**src/rtl/pg_pkg.sv**
```systemverilog
// Shared types for the multi-channel adder/accumulator: operation modes and
// the channel-index width helper.
package pg_pkg;

  typedef enum logic [1:0] {
    MODE_ADD = 2'd0,
    MODE_SAT = 2'd1,
    MODE_ACC = 2'd2,
    MODE_CLR = 2'd3
  } pg_mode_e;

  // A single channel still needs a one-bit index so that in_ch exists.
  function automatic int ch_width(input int n);
    return (n > 1) ? $clog2(n) : 1;
  endfunction

endpackage

```
**src/rtl/pg_accum_core_if.sv**
```systemverilog
// Operation/result handshake bundle between the upstream source, the
// accumulator core and the downstream consumer.
interface pg_accum_core_if #(
  parameter int WIDTH    = 8,
  parameter int CHANNELS = 4
);
  import pg_pkg::*;

  localparam int CW = ch_width(CHANNELS);

  logic             in_valid;
  logic             in_ready;
  pg_mode_e         in_mode;
  logic [CW-1:0]    in_ch;
  logic [WIDTH-1:0] in_a;
  logic [WIDTH-1:0] in_b;
  logic             out_valid;
  logic             out_ready;
  logic [WIDTH-1:0] out_sum;
  logic             out_carry;
  logic [CW-1:0]    out_ch;
  logic             ovf_sticky;

  modport master (
    output in_valid, in_mode, in_ch, in_a, in_b, out_ready,
    input  in_ready, out_valid, out_sum, out_carry, out_ch, ovf_sticky
  );

  modport slave (
    input  in_valid, in_mode, in_ch, in_a, in_b, out_ready,
    output in_ready, out_valid, out_sum, out_carry, out_ch, ovf_sticky
  );

endinterface

```
**src/rtl/pg_acc_bank.sv**
```systemverilog
// Per-channel accumulator registers: one shared read/write index, cleared on
// reset. Indices beyond CHANNELS read as zero and never write.
module pg_acc_bank
  import pg_pkg::*;
#(
  parameter int WIDTH    = 8,
  parameter int CHANNELS = 4,
  localparam int CW      = ch_width(CHANNELS)
) (
  input  logic             clk,
  input  logic             rst_n,
  input  logic [CW-1:0]    idx,
  output logic [WIDTH-1:0] rd_data,
  output logic             rd_hit,
  input  logic             wr_en,
  input  logic [WIDTH-1:0] wr_data
);

  logic [WIDTH-1:0] acc_q [CHANNELS];
  logic [WIDTH-1:0] acc_d [CHANNELS];

  always_comb begin
    acc_d   = acc_q;
    rd_data = '0;
    rd_hit  = 1'b0;
    for (int i = 0; i < CHANNELS; i++) begin
      if (idx == CW'(i)) begin
        rd_data = acc_q[i];
        rd_hit  = 1'b1;
        if (wr_en) begin
          acc_d[i] = wr_data;
        end
      end
    end
  end

  always_ff @(posedge clk) begin
    if (!rst_n) begin
      acc_q <= '{default: '0};
    end else begin
      acc_q <= acc_d;
    end
  end

endmodule

```
**src/rtl/pg_accum_core.sv**
```systemverilog
// Multi-channel adder/accumulator with a single registered result stage,
// valid/ready handshake, saturating add and a sticky overflow flag.
module pg_accum_core
  import pg_pkg::*;
#(
  parameter int WIDTH    = 8,
  parameter int CHANNELS = 4,
  localparam int CW      = ch_width(CHANNELS)
) (
  input  logic           clk,
  input  logic           rst_n,
  pg_accum_core_if.slave bus
);

  logic             out_valid_q, out_valid_d;
  logic [WIDTH-1:0] out_sum_q, out_sum_d;
  logic             out_carry_q, out_carry_d;
  logic [CW-1:0]    out_ch_q, out_ch_d;
  logic             ovf_sticky_q, ovf_sticky_d;

  logic             in_ready;
  logic             accept;
  logic [WIDTH:0]   full;
  logic [WIDTH-1:0] res_sum;
  logic             res_carry;
  logic [WIDTH-1:0] acc_rd;
  logic             acc_hit;
  logic             acc_wr_en;
  logic [WIDTH-1:0] acc_wr_data;

  assign in_ready = !out_valid_q || bus.out_ready;
  assign accept   = bus.in_valid && in_ready;

  pg_acc_bank #(
    .WIDTH    (WIDTH),
    .CHANNELS (CHANNELS)
  ) u_bank (
    .clk     (clk),
    .rst_n   (rst_n),
    .idx     (bus.in_ch),
    .rd_data (acc_rd),
    .rd_hit  (acc_hit),
    .wr_en   (acc_wr_en),
    .wr_data (acc_wr_data)
  );

  // Result datapath; accumulator writes are gated by accept so stalls and
  // idle cycles leave every channel untouched.
  always_comb begin
    full        = '0;
    res_sum     = '0;
    res_carry   = 1'b0;
    acc_wr_en   = 1'b0;
    acc_wr_data = '0;
    case (bus.in_mode)
      MODE_ADD: begin
        full      = {1'b0, bus.in_a} + {1'b0, bus.in_b};
        res_sum   = full[WIDTH-1:0];
        res_carry = full[WIDTH];
      end
      MODE_SAT: begin
        full      = {1'b0, bus.in_a} + {1'b0, bus.in_b};
        res_carry = full[WIDTH];
        res_sum   = full[WIDTH] ? '1 : full[WIDTH-1:0];
      end
      MODE_ACC: begin
        if (acc_hit) begin
          full        = {1'b0, acc_rd} + {1'b0, bus.in_a};
          res_sum     = full[WIDTH-1:0];
          res_carry   = full[WIDTH];
          acc_wr_en   = accept;
          acc_wr_data = full[WIDTH-1:0];
        end
      end
      MODE_CLR: begin
        if (acc_hit) begin
          res_sum     = acc_rd;
          acc_wr_en   = accept;
          acc_wr_data = '0;
        end
      end
      default: ;
    endcase
  end

  always_comb begin
    out_valid_d  = out_valid_q;
    out_sum_d    = out_sum_q;
    out_carry_d  = out_carry_q;
    out_ch_d     = out_ch_q;
    ovf_sticky_d = ovf_sticky_q;
    if (accept) begin
      out_valid_d  = 1'b1;
      out_sum_d    = res_sum;
      out_carry_d  = res_carry;
      out_ch_d     = bus.in_ch;
      ovf_sticky_d = ovf_sticky_q || res_carry;
    end else if (bus.out_ready) begin
      out_valid_d = 1'b0;
    end
  end

  always_ff @(posedge clk) begin
    if (!rst_n) begin
      out_valid_q  <= 1'b0;
      out_sum_q    <= '0;
      out_carry_q  <= 1'b0;
      out_ch_q     <= '0;
      ovf_sticky_q <= 1'b0;
    end else begin
      out_valid_q  <= out_valid_d;
      out_sum_q    <= out_sum_d;
      out_carry_q  <= out_carry_d;
      out_ch_q     <= out_ch_d;
      ovf_sticky_q <= ovf_sticky_d;
    end
  end

  assign bus.in_ready   = in_ready;
  assign bus.out_valid  = out_valid_q;
  assign bus.out_sum    = out_sum_q;
  assign bus.out_carry  = out_carry_q;
  assign bus.out_ch     = out_ch_q;
  assign bus.ovf_sticky = ovf_sticky_q;

endmodule

```
**src/flat_wrapper.sv**
```systemverilog
// flat-port wrapper written by rule: the top's interface ports become plain ports
module pg_accum_core_flat import pg_pkg::*;
#(
  parameter int WIDTH    = 8,
  parameter int CHANNELS = 4,
  localparam int CW      = ch_width(CHANNELS)
)
  (clk, rst_n, bus_in_valid, bus_in_mode, bus_in_ch, bus_in_a, bus_in_b, bus_out_ready, bus_in_ready, bus_out_valid, bus_out_sum, bus_out_carry, bus_out_ch, bus_ovf_sticky);
  pg_accum_core_if #(.WIDTH(WIDTH), .CHANNELS(CHANNELS)) bus_i ();
  input  logic clk;
  input  logic rst_n;
  input wire logic [$bits(bus_i.in_valid)-1:0] bus_in_valid;
  input wire logic [$bits(bus_i.in_mode)-1:0] bus_in_mode;
  input wire logic [$bits(bus_i.in_ch)-1:0] bus_in_ch;
  input wire logic [$bits(bus_i.in_a)-1:0] bus_in_a;
  input wire logic [$bits(bus_i.in_b)-1:0] bus_in_b;
  input wire logic [$bits(bus_i.out_ready)-1:0] bus_out_ready;
  output wire logic [$bits(bus_i.in_ready)-1:0] bus_in_ready;
  output wire logic [$bits(bus_i.out_valid)-1:0] bus_out_valid;
  output wire logic [$bits(bus_i.out_sum)-1:0] bus_out_sum;
  output wire logic [$bits(bus_i.out_carry)-1:0] bus_out_carry;
  output wire logic [$bits(bus_i.out_ch)-1:0] bus_out_ch;
  output wire logic [$bits(bus_i.ovf_sticky)-1:0] bus_ovf_sticky;
  assign bus_i.in_valid = bus_in_valid;
  assign bus_i.in_mode = bus_in_mode;
  assign bus_i.in_ch = bus_in_ch;
  assign bus_i.in_a = bus_in_a;
  assign bus_i.in_b = bus_in_b;
  assign bus_i.out_ready = bus_out_ready;
  assign bus_in_ready = bus_i.in_ready;
  assign bus_out_valid = bus_i.out_valid;
  assign bus_out_sum = bus_i.out_sum;
  assign bus_out_carry = bus_i.out_carry;
  assign bus_out_ch = bus_i.out_ch;
  assign bus_ovf_sticky = bus_i.ovf_sticky;
  pg_accum_core #(.WIDTH(WIDTH), .CHANNELS(CHANNELS)) u_core (.clk(clk), .rst_n(rst_n), .bus(bus_i));
endmodule
```
**config.mk**
```make
export PLATFORM = asap7
export DESIGN_NAME = pg_accum_core_flat
export DESIGN_NICKNAME = d
export VERILOG_FILES = /design/src/rtl/pg_pkg.sv /design/src/rtl/pg_accum_core_if.sv /design/src/rtl/pg_acc_bank.sv /design/src/rtl/pg_accum_core.sv /design/src/flat_wrapper.sv
export SDC_FILE = /design/constraint.sdc
export NUM_CORES = 1
export LEC_CHECK = 0
export ABC_CLOCK_PERIOD_IN_PS = 725
export BUFFER_PORTS_ARGS = -buffer_cell BUFx2_ASAP7_75t_R
export CORE_ASPECT_RATIO = 1.4
export CORE_MARGIN = 1.5
export CORE_UTILIZATION = 45
export CORNER = BC
export DETAILED_ROUTE_END_ITERATION = 8
export PLACE_DENSITY = 0.71
export SLEW_MARGIN = 20
export SYNTH_ARGS = -nofsm -noshare
export SYNTH_HDL_FRONTEND = slang
export SYNTH_SLANG_ARGS = --single-unit
export TNS_END_PERCENT = 1
```
**constraint.sdc**
```tcl
# times in ps, capacitances in fF
create_clock -name clk -period 725 [get_ports clk]
set_clock_uncertainty 5 [all_clocks]
set_input_delay 145 -clock clk [delete_from_list [all_inputs] [get_ports clk]]
set_output_delay 145 -clock clk [all_outputs]
set_load 5 [all_outputs]
```
Word-level counts from Yosys, hierarchy flattened --
Index checks and enable logic that the tools add are counted.
Cells by class: add/subtract/negate cells 2, equal/unequal tests 6, muxes and demuxes 19, reduce and logical (&&, ||, !) cells 13
Operators by type and width (count):
- 2-to-1 mux 8 bit | 8
- case mux 8 bit (4 select lines) | 1
- adder 8 x 8 -> 9 bit | 2
- 2-to-1 mux 1 bit | 9
- == test 2 bit (second input constant) | 4
- AND reduction 2 bit | 4
- == test 2 x 1 -> 1 bit (second input constant) | 2
- zero test 2 bit | 2
- OR reduction 2 bit | 2
- logical OR 1 bit | 2
- case mux 1 bit (2 select lines) | 1
- nonzero test 2 bit | 1
- logical AND 1 bit | 1
- zero test 1 bit | 1
Storage, ports and cells: flip-flop bits (word level) 45, bits of input ports 24, output and inout port bits 14

Depth between registers and ports, before layout --
Gate-level depths: netlist of run 1.
word-level depth 9, depth in mapped cells 10, mapped depth without buffers 10

Hierarchy --
From an unflattened synthesis of run 1, not the netlist that was laid out.
Second synthesis, totals: cell total of the unflattened synthesis 374, area total of the unflattened synthesis 46.729 µm²
Modules (own cells, without submodules):
- pg_acc_bank | times used 1, cells each 187, area each 23.751 µm², seq. area each 9.331 µm²
- pg_accum_core | times used 1, cells each 187, area each 22.978 µm², seq. area each 3.791 µm²

Worst setup path before layout of run 1 --
No wires, ideal clock.
path kind input port to flip-flop, start input bus_in_a[0], end register u_core.out_sum_q[3], in the netlist u_core.bus.out_sum[3], library setup time 10.1 ps, arrival time 354.9 ps, setup slack 355.0 ps, stages 10, cell sequence NAND2x1 > FAx1 > MAJx2 > OA22x2 > OR3x1 > MAJx2 > MAJx2 > AO21x2 > OR3x1 > OA211x2
Between the ends: cells in the longest elaborated chain, start to end 3, elaborated cells on any way between the ends 5
Ends and longest elaborated chain:
- start, declared | RTL line flat_wrapper.sv:15 | input wire logic [$bits(bus_i.in_a)-1:0] bus_in_a;
- adder 8 x 8 -> 9 bit, on equally long branches | RTL line pg_accum_core.sv:68, pg_accum_core.sv:57, pg_accum_core.sv:62
- 2-to-1 mux 8 bit, on equally long branches | RTL line pg_accum_core.sv:67, pg_accum_core.sv:64
- case mux 8 bit (4 select lines) (*) | RTL line pg_accum_core.sv:55 | case (bus.in_mode)
- end signal, assigned | RTL line pg_accum_core.sv:112 | out_sum_q <= out_sum_d;
- end, declared | RTL line pg_accum_core.sv:16 | logic [WIDTH-1:0] out_sum_q, out_sum_d;
Every way passes the cells marked *; elsewhere a longest branch is shown, timed or not. A chain may end at the register's enable or synchronous reset.

Worst setup path after layout of run 1 --
Ends and elaborated chain as after synthesis.

==> results of run 1 <==
==> where the power goes <==
group | internal [mW] | switching [mW] | total, mW | leakage (nW)
clock network | 0.0274 | 0.0325 | 0.0598 | 0.707
logic | 0.0350 | 0.0368 | 0.0719 | 23.3
registers | 0.0987 | 0.00201 | 0.101 | 7.36
==> state kept, by name, indices dropped and copies added (netlist names) <==
signal                 count
u_core.bus.out_sum         8
u_core.bus.out_ch          2
u_core.bus.out_valid       1
u_core.u_bank.acc_q       32
u_core.bus.ovf_sticky      1
u_core.bus.out_carry       1
==> kinds of logic (layout without fill, tap and decap cells) <==
group	count (synthesis)	after routing	synth area share
AO/OA/AOI/OAI	123	123	0.3260
XOR/XNOR	21	21	0.07695
adder cells (fa/ha/maj)	10	10	0.03303
AND/OR/NAND/NOR	88	88	0.1787
buffers and inverters	69	93	0.08818
flip-flops	45	45	0.2972
==> how the worst max path moves through the flow <==
stage	startpoint	to	cells past startpoint
final	bus_in_a[0]	u_core.bus.out_sum[3]	11
after global routing	bus_in_ch[0]	u_core.u_bank.acc_q[15]	9
after CTS	bus_in_a[0]	u_core.bus.out_sum[3]	11
after detailed placement	bus_in_a[0]	u_core.bus.out_sum[3]	11
after global placement	bus_in_a[0]	u_core.bus.out_sum[3]	11
after floorplan	bus_in_a[0]	u_core.bus.out_sum[3]	10
==> stage by stage <==
| stage | power, mW | util | instances | instance area (um2) | hold slack, ps |
|---|---|---|---|---|---|
| after floorplan | 0.1650 | - | 356 | 44.15 | 39.61 |
| after global placement | 0.1758 | 0.5039 | 456 | 47.52 | 40.36 |
| after detailed placement | 0.1761 | 0.5039 | 456 | 47.52 | 40.81 |
| after CTS | 0.2341 | 0.5133 | 464 | 48.41 | 40.99 |
| after global routing | 0.2394 | 0.5133 | 464 | 48.41 | 41.92 |
| final | 0.2325 | 0.5133 | 464 | 48.41 | 40.94 |
==> cell type report <==
type / instances / area (um2) / area share
clock inverters: 2 / 0.1458 / 0.003012
well taps: 84 / 2.449 / 0.05060
multi-input cells: 242 / 27.13 / 0.5605
clock buffers: 6 / 0.7436 / 0.01536
repair buffers: 37 / 2.697 / 0.05572
inverters: 48 / 2.114 / 0.04367
flip-flops and latches: 45 / 13.12 / 0.2711
==> per-layer routing <==
| layer | wire length [um] | part of all wire | global-route usage |
|---|---|---|---|
| M2 | 319 | 0.36 | 0.1391 |
| M5 | 36 | 0.040 | 0.02339 |
| M4 | 62 | 0.070 | 0.01130 |
| M6 | 0 | 0 | 0 |
| M7 | 0 | 0 | 0 |
| M3 | 472 | 0.53 | 0.1435 |
==> placed cells by master (no fill, tap or decap), types with 2 or more instances in the layout <==
master and n:
OR3x1 8, AND2x2 18, AOI21x1 5, INVx1 47, BUFx2 37, OA22x2 2
FAx1 2, OR4x1 4, DFFHQNx1 45, OR2x2 5, XOR2x2 2, AO221x1 4
OA211x2 46, AND3x1 7, INVx3 2, AO211x2 5, OA21x2 16, XNOR2x1 2
MAJx2 8, NOR2x1 4, NAND2x1 38, BUFx4 5, OAI21x1 4, AO32x1 11
XNOR2x2 17, AO21x1 23, AO22x1 3
==> worst max-delay path, stage by stage <==
cell and delay (ps):
BUFx2 17, NAND2x1 15, FAx1 24, MAJx2 29, OA22x2 18, OR3x1 25, MAJx2 25, MAJx2 25
AO21x2 25, OR3x1 22, OA211x2 25
==> flow_metrics.py, run 1 <==
metrics = {
    "power": {
        "p_leak_nw": 31.35,
        "vdd_ir_drop_max_uv": 1369,
        "power_density_nw_per_um2": 4802,
    },
    "timing": {
        "setup_tns_ps": 0,
        "fin_ws_ps": 362.5,
        "min_period_ps": 362.5,
        "final_hold_viol_count": 0,
        "fin_crit_sh": 0.5000,
        "rsz0062_at_grt": "no",
        "slew_violations": 0,
        "fmax_ghz": 2.759,
        "worstMarginPinSlew_ps": 116.7,
        "slew_headroom": 0.6353,
        "setup_viol": 0,
    },
    "routing": {
        "routed_wl_um": 891,
        "via_count": 3214,
        "detail-route-antenna-nets": 0,
        "firstDrtPassIters": 4,
        "routed_via_density": 6.927,
        "drc": 0,
        "drt-initial-drc-count": 133,
        "wire_per_inst_um": 1.920,
    },
    "yosys": {
        "synth_cells": 356,
        "synth_seq_cells": 45,
        "ys_warn_count": 1,
        "synth_nets": 382,
        "yosys_most_used_dff": "DFFHQNx1",
        "synthTopCellsByArea": "DFFHQNx1, OA211x2, NAND2x1, XNOR2x2, INVx1",
        "async_flop_share": 0,
        "synth_area_um2": 44.15,
        "synth_top_area_share": 0.2972,
        "synth_most_common_cell": "INVx1",
        "ys_seq_area_frac": 0.2972,
        "yosys.area.top_type": "DFFHQNx1",
        "post_synth_num_cell_types": 36,
        "synth_common_cells": "INVx1, OA211x2, DFFHQNx1",
        "syn_avg_cell_area_um2": 0.1240,
    },
    "die": {
        "rows": 42,
        "fp.dieW_um": 11.37,
        "dieHeight_um": 14.72,
        "die_area_um2": 167.4,
        "initial_utilization": 0.4682,
        "ios": 38,
        "coreArea_um2": 94.30,
    },
    "critical_path": {
        "r2r_cells": 8,
        "crit_path_end_kind": "flop",
        "worstReg2RegEnd": "u_core.u_bank.acc_q[7]",
        "cp.arrival_ps": 401,
        "rrSetupSlack_ps": 464,
        "crit_fanout": 5,
        "r2r-start": "u_core.bus.out_valid",
        "path_class": "in2reg",
        "required_ps": 763,
        "start_kind": "primary input",
    },
    "global_route": {
        "grt_overflow": 0,
        "grt_pass1_vias": 2910,
        "grt_use_total": 0.06596,
        "grt_max_degree": 52,
        "grt_pass1_wl_um": 1415,
    },
    "placed_design": {
        "place_congestion": 0.5495,
        "hpwlAfterDp_um": 668.3,
        "place_ws_ps": 310.0,
        "io_buffers": 37,
    },
    "clock_network": {
        "cts_tree": "built",
        "htreeDepth": 2,
        "cts_inserted_buffers": 5,
        "clk_transition_reported_paths_ps": 19,
        "postCtsSetupBuffers": 0,
        "cts_root_buffer": "BUFx4",
        "cts_hold_buf": 0,
        "clockBufferDepth": 2,
        "cts.sinks": 45,
        "ctsResizeCount": 0,
        "clk_latency_ps": 43,
    },
    "final_layout": {
        "fin_nets": 405,
        "layout-drive-gt1-share": 0.4421,
        "fillCellCount": 502,
        "syn2layout_area_growth_pct": 9.644,
        "n_antenna_cell": 0,
    },
    "hold_path": {
        "hold_class": "reg2reg",
        "min_from": "u_core.u_bank.acc_q[31]",
        "min_path_cells": 2,
        "hold_end": "u_core.u_bank.acc_q[31]",
    },
    "outcome": {
        "status": "completed",
    },
    "job": {
        "maxCapViolCount": 0,
    },
}
No activity file was read; power rests on OpenSTA's default activity.
==> run 2: changes to the inputs <==
--- a/config.mk
+++ b/config.mk
@@ -5,14 +5,14 @@
 export SDC_FILE = /design/constraint.sdc
 export NUM_CORES = 1
 export LEC_CHECK = 0
-export ABC_CLOCK_PERIOD_IN_PS = 725
+export ABC_CLOCK_PERIOD_IN_PS = 330
 export BUFFER_PORTS_ARGS = -buffer_cell BUFx2_ASAP7_75t_R
 export CORE_ASPECT_RATIO = 1.4
 export CORE_MARGIN = 1.5
 export CORE_UTILIZATION = 45
 export CORNER = BC
 export DETAILED_ROUTE_END_ITERATION = 8
-export PLACE_DENSITY = 0.71
+export PLACE_DENSITY = 0.73
 export SLEW_MARGIN = 20
 export SYNTH_ARGS = -nofsm -noshare
 export SYNTH_HDL_FRONTEND = slang
==> constraint.sdc (replaced) <==
# times in ps, capacitances in fF
create_clock -name clk -period 330 [get_ports clk]
set_clock_uncertainty 5 [all_clocks]
set_input_delay 66 -clock clk [delete_from_list [all_inputs] [get_ports clk]]
set_output_delay 66 -clock clk [all_outputs]
set_load 5 [all_outputs]
==> run 2 against run 1 <==
Combinational power increased by 130%. Count of clock-buffer cells in the layout grew 1. Register-to-register slack got worse by 390 ps. Power grew 130%. Routed wire length grew 3.7%. Final area up 2.3%. Clock power rose to 2.6 times the previous value. Core utilization increased by 1.2 points. Critical path depth unchanged.
==> flow_metrics.py, run 2 (synthesized netlist as in run 1, its figures left out) <==
metrics = {
    "final_layout": {
        "largest_reg_flops": 32,
        "fillCellCount": 511,
        "mostFrequentLayoutCells": "INVx1, OA211x2, DFFHQNx1",
        "finish.instance_area_um2": 49.50,
        "fin_nets": 414,
        "top_register": "u_core.u_bank.acc_q",
        "syn2layout_area_growth_pct": 12.12,
        "n_antenna_cell": 0,
        "fin_cells": 473,
        "final_common_cell": "INVx1",
        "layout-drive-gt1-share": 0.4550,
    },
    "clock_network": {
        "clk_transition_reported_paths_ps": 21,
        "postCtsSetupBuffers": 0,
        "clockBufferDepth": 2,
        "cts_hold_buf": 0,
        "clk_latency_ps": 44,
        "cts.sinks": 45,
        "ctsResizeCount": 0,
        "htreeDepth": 2,
        "cts_root_buffer": "BUFx4",
        "cts_tree": "built",
        "cts_inserted_buffers": 5,
    },
    "critical_path": {
        "required_ps": 367,
        "start_kind": "primary input",
        "crit_fanout": 5,
        "path_class": "in2reg",
        "cp.arrival_ps": 308,
        "crit_path_end_kind": "flop",
    },
    "routing": {
        "drc": 0,
        "via_count": 3358,
        "drt-initial-drc-count": 117,
        "wire_per_inst_um": 1.953,
        "routed_wl_um": 924,
        "firstDrtPassIters": 5,
        "routed_via_density": 7.099,
        "detail-route-antenna-nets": 0,
    },
    "power": {
        "pwr-share-comb": 0.299,
        "pwr-share-seq": 0.410,
        "power_frac_clock": 0.291,
        "p_int_uw": 381.5,
        "vdd_ir_drop_max_uv": 3483,
        "power_density_nw_per_um2": 10910,
        "power.switching_uw": 158.7,
        "p_leak_nw": 32.51,
        "switching_share": 0.2938,
    },
    "hold_path": {
        "hold_class": "in2reg",
    },
    "placed_design": {
        "hpwlAfterDp_um": 719,
        "place_area_um2": 48.36,
        "place_congestion": 0.5548,
        "io_buffers": 37,
        "dp.cells": 465,
    },
    "die": {
        "fp.dieW_um": 11.37,
        "coreArea_um2": 94.30,
        "rows": 42,
        "initial_utilization": 0.4682,
        "dieHeight_um": 14.72,
        "ios": 38,
        "die_area_um2": 167.4,
    },
    "timing": {
        "slew_headroom": 0.5859,
        "hold_ws_ps": 34.51,
        "rsz0062_at_grt": "no",
        "min_period_ps": 270.4,
        "final_hold_viol_count": 0,
        "fin_crit_sh": 0.8194,
        "worstMarginPinSlew_ps": 132.5,
        "setup_tns_ps": 0,
        "fmax_ghz": 3.698,
        "setup_viol": 0,
        "slew_violations": 0,
    },
    "global_route": {
        "grt_pass1_vias": 3114,
        "grt_use_total": 0.06792,
        "grt_overflow": 0,
        "grt_pass1_wl_um": 1442,
        "grt_max_degree": 52,
    },
    "job": {
        "maxCapViolCount": 0,
    },
    "outcome": {
        "status": "completed",
    },
}
==> run 2: changes by cell type in the layout (fill, tap and decap cells not counted) <==
| cell | previous run | this run |
|---|---|---|
| BUFx12 | 1 | 0 |
| BUFx24 | 0 | 1 |
| BUFx3 | 0 | 8 |
| BUFx4f | 0 | 1 |
| BUFx6f | 0 | 1 |
| INVx3 | 2 | 1 |
==> run 2: cell type report <==
class | instances | area (um2) | share of cell area
clock buffer | 7 | 1.064 | 0.02150
multi-input combinational | 242 | 27.13 | 0.5482
tap | 84 | 2.449 | 0.04948
sequential | 45 | 13.12 | 0.2651
inverter | 48 | 2.114 | 0.04271
timing repair buffer | 46 | 3.543 | 0.07158
clock inverter | 1 | 0.07290 | 0.001473
==> run 2: worst max-delay path: stages <==
cell	delay [ps]
BUFx2	16
NAND2x1	13
FAx1	19
MAJx2	27
OA22x2	18
OR3x1	25
MAJx2	25
MAJx2	25
AO21x2	25
OR3x1	21
OA211x2	25
==> run 2: worst paths after layout <==
check                                              from                       to  slack (ps)  depth (start not counted)
worst min-delay path                       bus_in_valid     u_core.bus.out_valid          35                          2
worst min register to register  u_core.u_bank.acc_q[30]  u_core.u_bank.acc_q[30]          41                          2
worst max-delay path                        bus_in_b[0]    u_core.bus.out_sum[3]          60                         11
worst max register to register     u_core.bus.out_valid  u_core.u_bank.acc_q[23]          74                          8
==> run 2: power groups by stage <==
stage | Clock (mW) | Sequential [mW] | Combinational, mW
after floorplan | 0 | 0.229 | 0.134
after global placement | 0 | 0.229 | 0.160
after detailed placement | 0 | 0.229 | 0.161
after CTS | 0.160 | 0.221 | 0.162
after global routing | 0.165 | 0.222 | 0.168
final | 0.157 | 0.221 | 0.162
==> run 2: through the flow <==
step           setup WS [ps]  utilization  power (mW)
2_1_floorplan          39.02            -      0.3624
4_1_cts                63.01       0.5249      0.5424
3_3_place_gp           10.78       0.5128      0.3893
6_report               59.59       0.5249      0.5402
3_5_place_dp           8.886       0.5128      0.3902
5_1_grt                57.07       0.5249      0.5545
==> run 2: per-layer routing <==
layer	wire length [um]	track usage
M7	0	0
M2	309	0.1266
M3	513	0.1605
M6	0	0
M4	64	0.01326
M5	36	0.02388
==> run 3: changes to the inputs <==
--- a/config.mk
+++ b/config.mk
@@ -5,14 +5,14 @@
 export SDC_FILE = /design/constraint.sdc
 export NUM_CORES = 1
 export LEC_CHECK = 0
-export ABC_CLOCK_PERIOD_IN_PS = 330
+export ABC_CLOCK_PERIOD_IN_PS = 270
 export BUFFER_PORTS_ARGS = -buffer_cell BUFx2_ASAP7_75t_R
 export CORE_ASPECT_RATIO = 1.4
 export CORE_MARGIN = 1.5
 export CORE_UTILIZATION = 45
 export CORNER = BC
 export DETAILED_ROUTE_END_ITERATION = 8
-export PLACE_DENSITY = 0.73
+export PLACE_DENSITY = 0.71
 export SLEW_MARGIN = 20
 export SYNTH_ARGS = -nofsm -noshare
 export SYNTH_HDL_FRONTEND = slang
==> constraint.sdc (replaced) <==
# times in ps, capacitances in fF
create_clock -name clk -period 270 [get_ports clk]
set_clock_uncertainty 5 [all_clocks]
set_input_delay 54 -clock clk [delete_from_list [all_inputs] [get_ports clk]]
set_output_delay 54 -clock clk [all_outputs]
set_load 5 [all_outputs]
==> run 3 against run 2 <==
Setup slack lost 35 ps. Via count rose by 1.2%. Combinational power increased by 33%. Routed wire length is 0.22% higher. Critical path depth unchanged. Highest routed layer unchanged. Sequential power increased by 22%.
==> flow_metrics.py, run 3 (synthesized netlist as in run 1, its figures left out) <==
metrics = {
    "outcome": {
        "status": "completed",
    },
    "final_layout": {
        "final_util": 0.5519,
        "fin_nets": 446,
        "layout-drive-gt1-share": 0.5012,
        "syn2layout_area_growth_pct": 17.90,
        "mostFrequentLayoutCells": "INVx1, OA211x2, DFFHQNx1",
        "n_antenna_cell": 0,
        "fin_cells": 505,
        "largest_reg_flops": 32,
        "top_register": "u_core.u_bank.acc_q",
    },
    "die": {
        "coreArea_um2": 94.30,
        "initial_utilization": 0.4682,
        "dieHeight_um": 14.72,
        "rows": 42,
        "fp.dieW_um": 11.37,
        "ios": 38,
        "die_area_um2": 167.4,
    },
    "global_route": {
        "grt_pass1_wl_um": 1466,
        "grt_max_degree": 47,
        "grt_pass1_vias": 3242,
        "grt_overflow": 0,
        "grt_use_total": 0.06905,
    },
    "power": {
        "vdd_ir_drop_max_uv": 4683,
        "power_density_nw_per_um2": 12050,
        "power.switching_uw": 197.0,
        "p_int_uw": 430.1,
        "power_frac_clock": 0.226,
        "pwr-share-seq": 0.431,
        "switching_share": 0.3142,
        "pwr-share-comb": 0.343,
        "p_total_uw": 627.2,
        "p_leak_nw": 34.64,
    },
    "placed_design": {
        "place_ws_ps": -26.72,
        "dp.cells": 497,
        "place_congestion": 0.5574,
        "hpwlAfterDp_um": 751.8,
        "io_buffers": 37,
    },
    "timing": {
        "setup_viol": 0,
        "min_period_ps": 245.0,
        "fin_ws_ps": 24.99,
        "slew_violations": 0,
        "rsz0062_at_grt": "no",
        "worstMarginPinSlew_ps": 113.2,
        "fmax_ghz": 4.081,
        "fin_crit_sh": 0.9074,
        "final_hold_viol_count": 0,
        "slew_headroom": 0.6464,
    },
    "critical_path": {
        "cp.arrival_ps": 281,
        "path_class": "in2reg",
        "required_ps": 306,
        "start_kind": "primary input",
        "crit_path_end_kind": "flop",
        "crit_fanout": 5,
    },
    "routing": {
        "via_count": 3398,
        "drt-initial-drc-count": 107,
        "detail-route-antenna-nets": 0,
        "drc": 0,
        "firstDrtPassIters": 4,
        "wire_per_inst_um": 1.834,
        "routed_wl_um": 926,
        "routed_via_density": 6.729,
    },
    "clock_network": {
        "cts.sinks": 45,
        "clk_transition_reported_paths_ps": 20,
        "htreeDepth": 2,
        "clockBufferDepth": 2,
        "postCtsSetupBuffers": 0,
        "ctsResizeCount": 0,
        "cts_inserted_buffers": 5,
        "cts_hold_buf": 0,
        "clk_latency_ps": 43,
        "cts_tree": "built",
        "cts_root_buffer": "BUFx4",
    },
    "job": {
        "maxCapViolCount": 0,
    },
    "hold_path": {
        "hold_class": "in2reg",
    },
}
## run 3: changes by cell type in the layout (fill, tap and decap cells not counted)
cell and delta:
INVx1 -1, NAND2x2 +1, BUFx2 +1, BUFx6f +1, INVx5 +1, BUFx24 -1
BUFx4f -1, BUFx3 +31, INVx2 +1, NAND2x1 -1
## run 3: cell type report
| type | instances | area, um2 |
|---|---|---|
| fillers | 516 | 42.25 |
| multi-input cells | 242 | 27.19 |
| flip-flops and latches | 45 | 13.12 |
| repair buffers | 78 | 6.401 |
| well taps | 84 | 2.449 |
| inverters | 48 | 2.129 |
| clock buffers | 6 | 0.5832 |
| clock inverters | 2 | 0.1750 |
## run 3: final timing paths
check | slack, ps | cells past startpoint | to | start
setup / recovery | 25 | 11 | u_core.bus.out_sum[3] | bus_in_a[0]
hold / removal | 22 | 2 | u_core.bus.out_valid | bus_in_valid
setup reg to reg | 36 | 8 | u_core.u_bank.acc_q[15] | u_core.u_bank.acc_q[11]
hold reg to reg | 41 | 2 | u_core.u_bank.acc_q[30] | u_core.u_bank.acc_q[30]
## run 3: worst max-delay path, cell delays in order
cell and delay, ps:
BUFx2 14, NAND2x2 12, FAx1 17, MAJx2 26, OA22x2 18, OR3x1 22, MAJx2 23, MAJx2 24
AO21x2 23, OR3x1 21, OA211x2 25
## run 3: power by group through the flow
stage | logic, mW | clock network, mW | registers (mW)
2_1_floorplan | 0.163 | 0 | 0.280
3_3_place_gp | 0.213 | 0 | 0.280
3_5_place_dp | 0.214 | 0 | 0.280
4_1_cts | 0.215 | 0.145 | 0.271
5_1_grt | 0.223 | 0.151 | 0.271
6_report | 0.215 | 0.142 | 0.270
## run 3: metrics by stage
step	TNS, ps	area, um2	hold WS (ps)
after floorplan	0	44.22	39.61
after global placement	-259.9	51.29	40.54
after detailed placement	-311.6	51.29	40.85
after CTS	0	52.05	21.51
after global routing	0	52.05	20.73
final	0	52.05	22.16
## run 3: per-layer routing
layer,up-vias,part of all wire,wire [um],global-route usage
M1,1369,-,-,-
M2,1857,0.35,320,0.1307
M3,141,0.56,518,0.1612
M4,31,0.050,46,0.01154
M5,0,0.044,41,0.02659
M6,0,0,0,0
M7,-,0,0,0
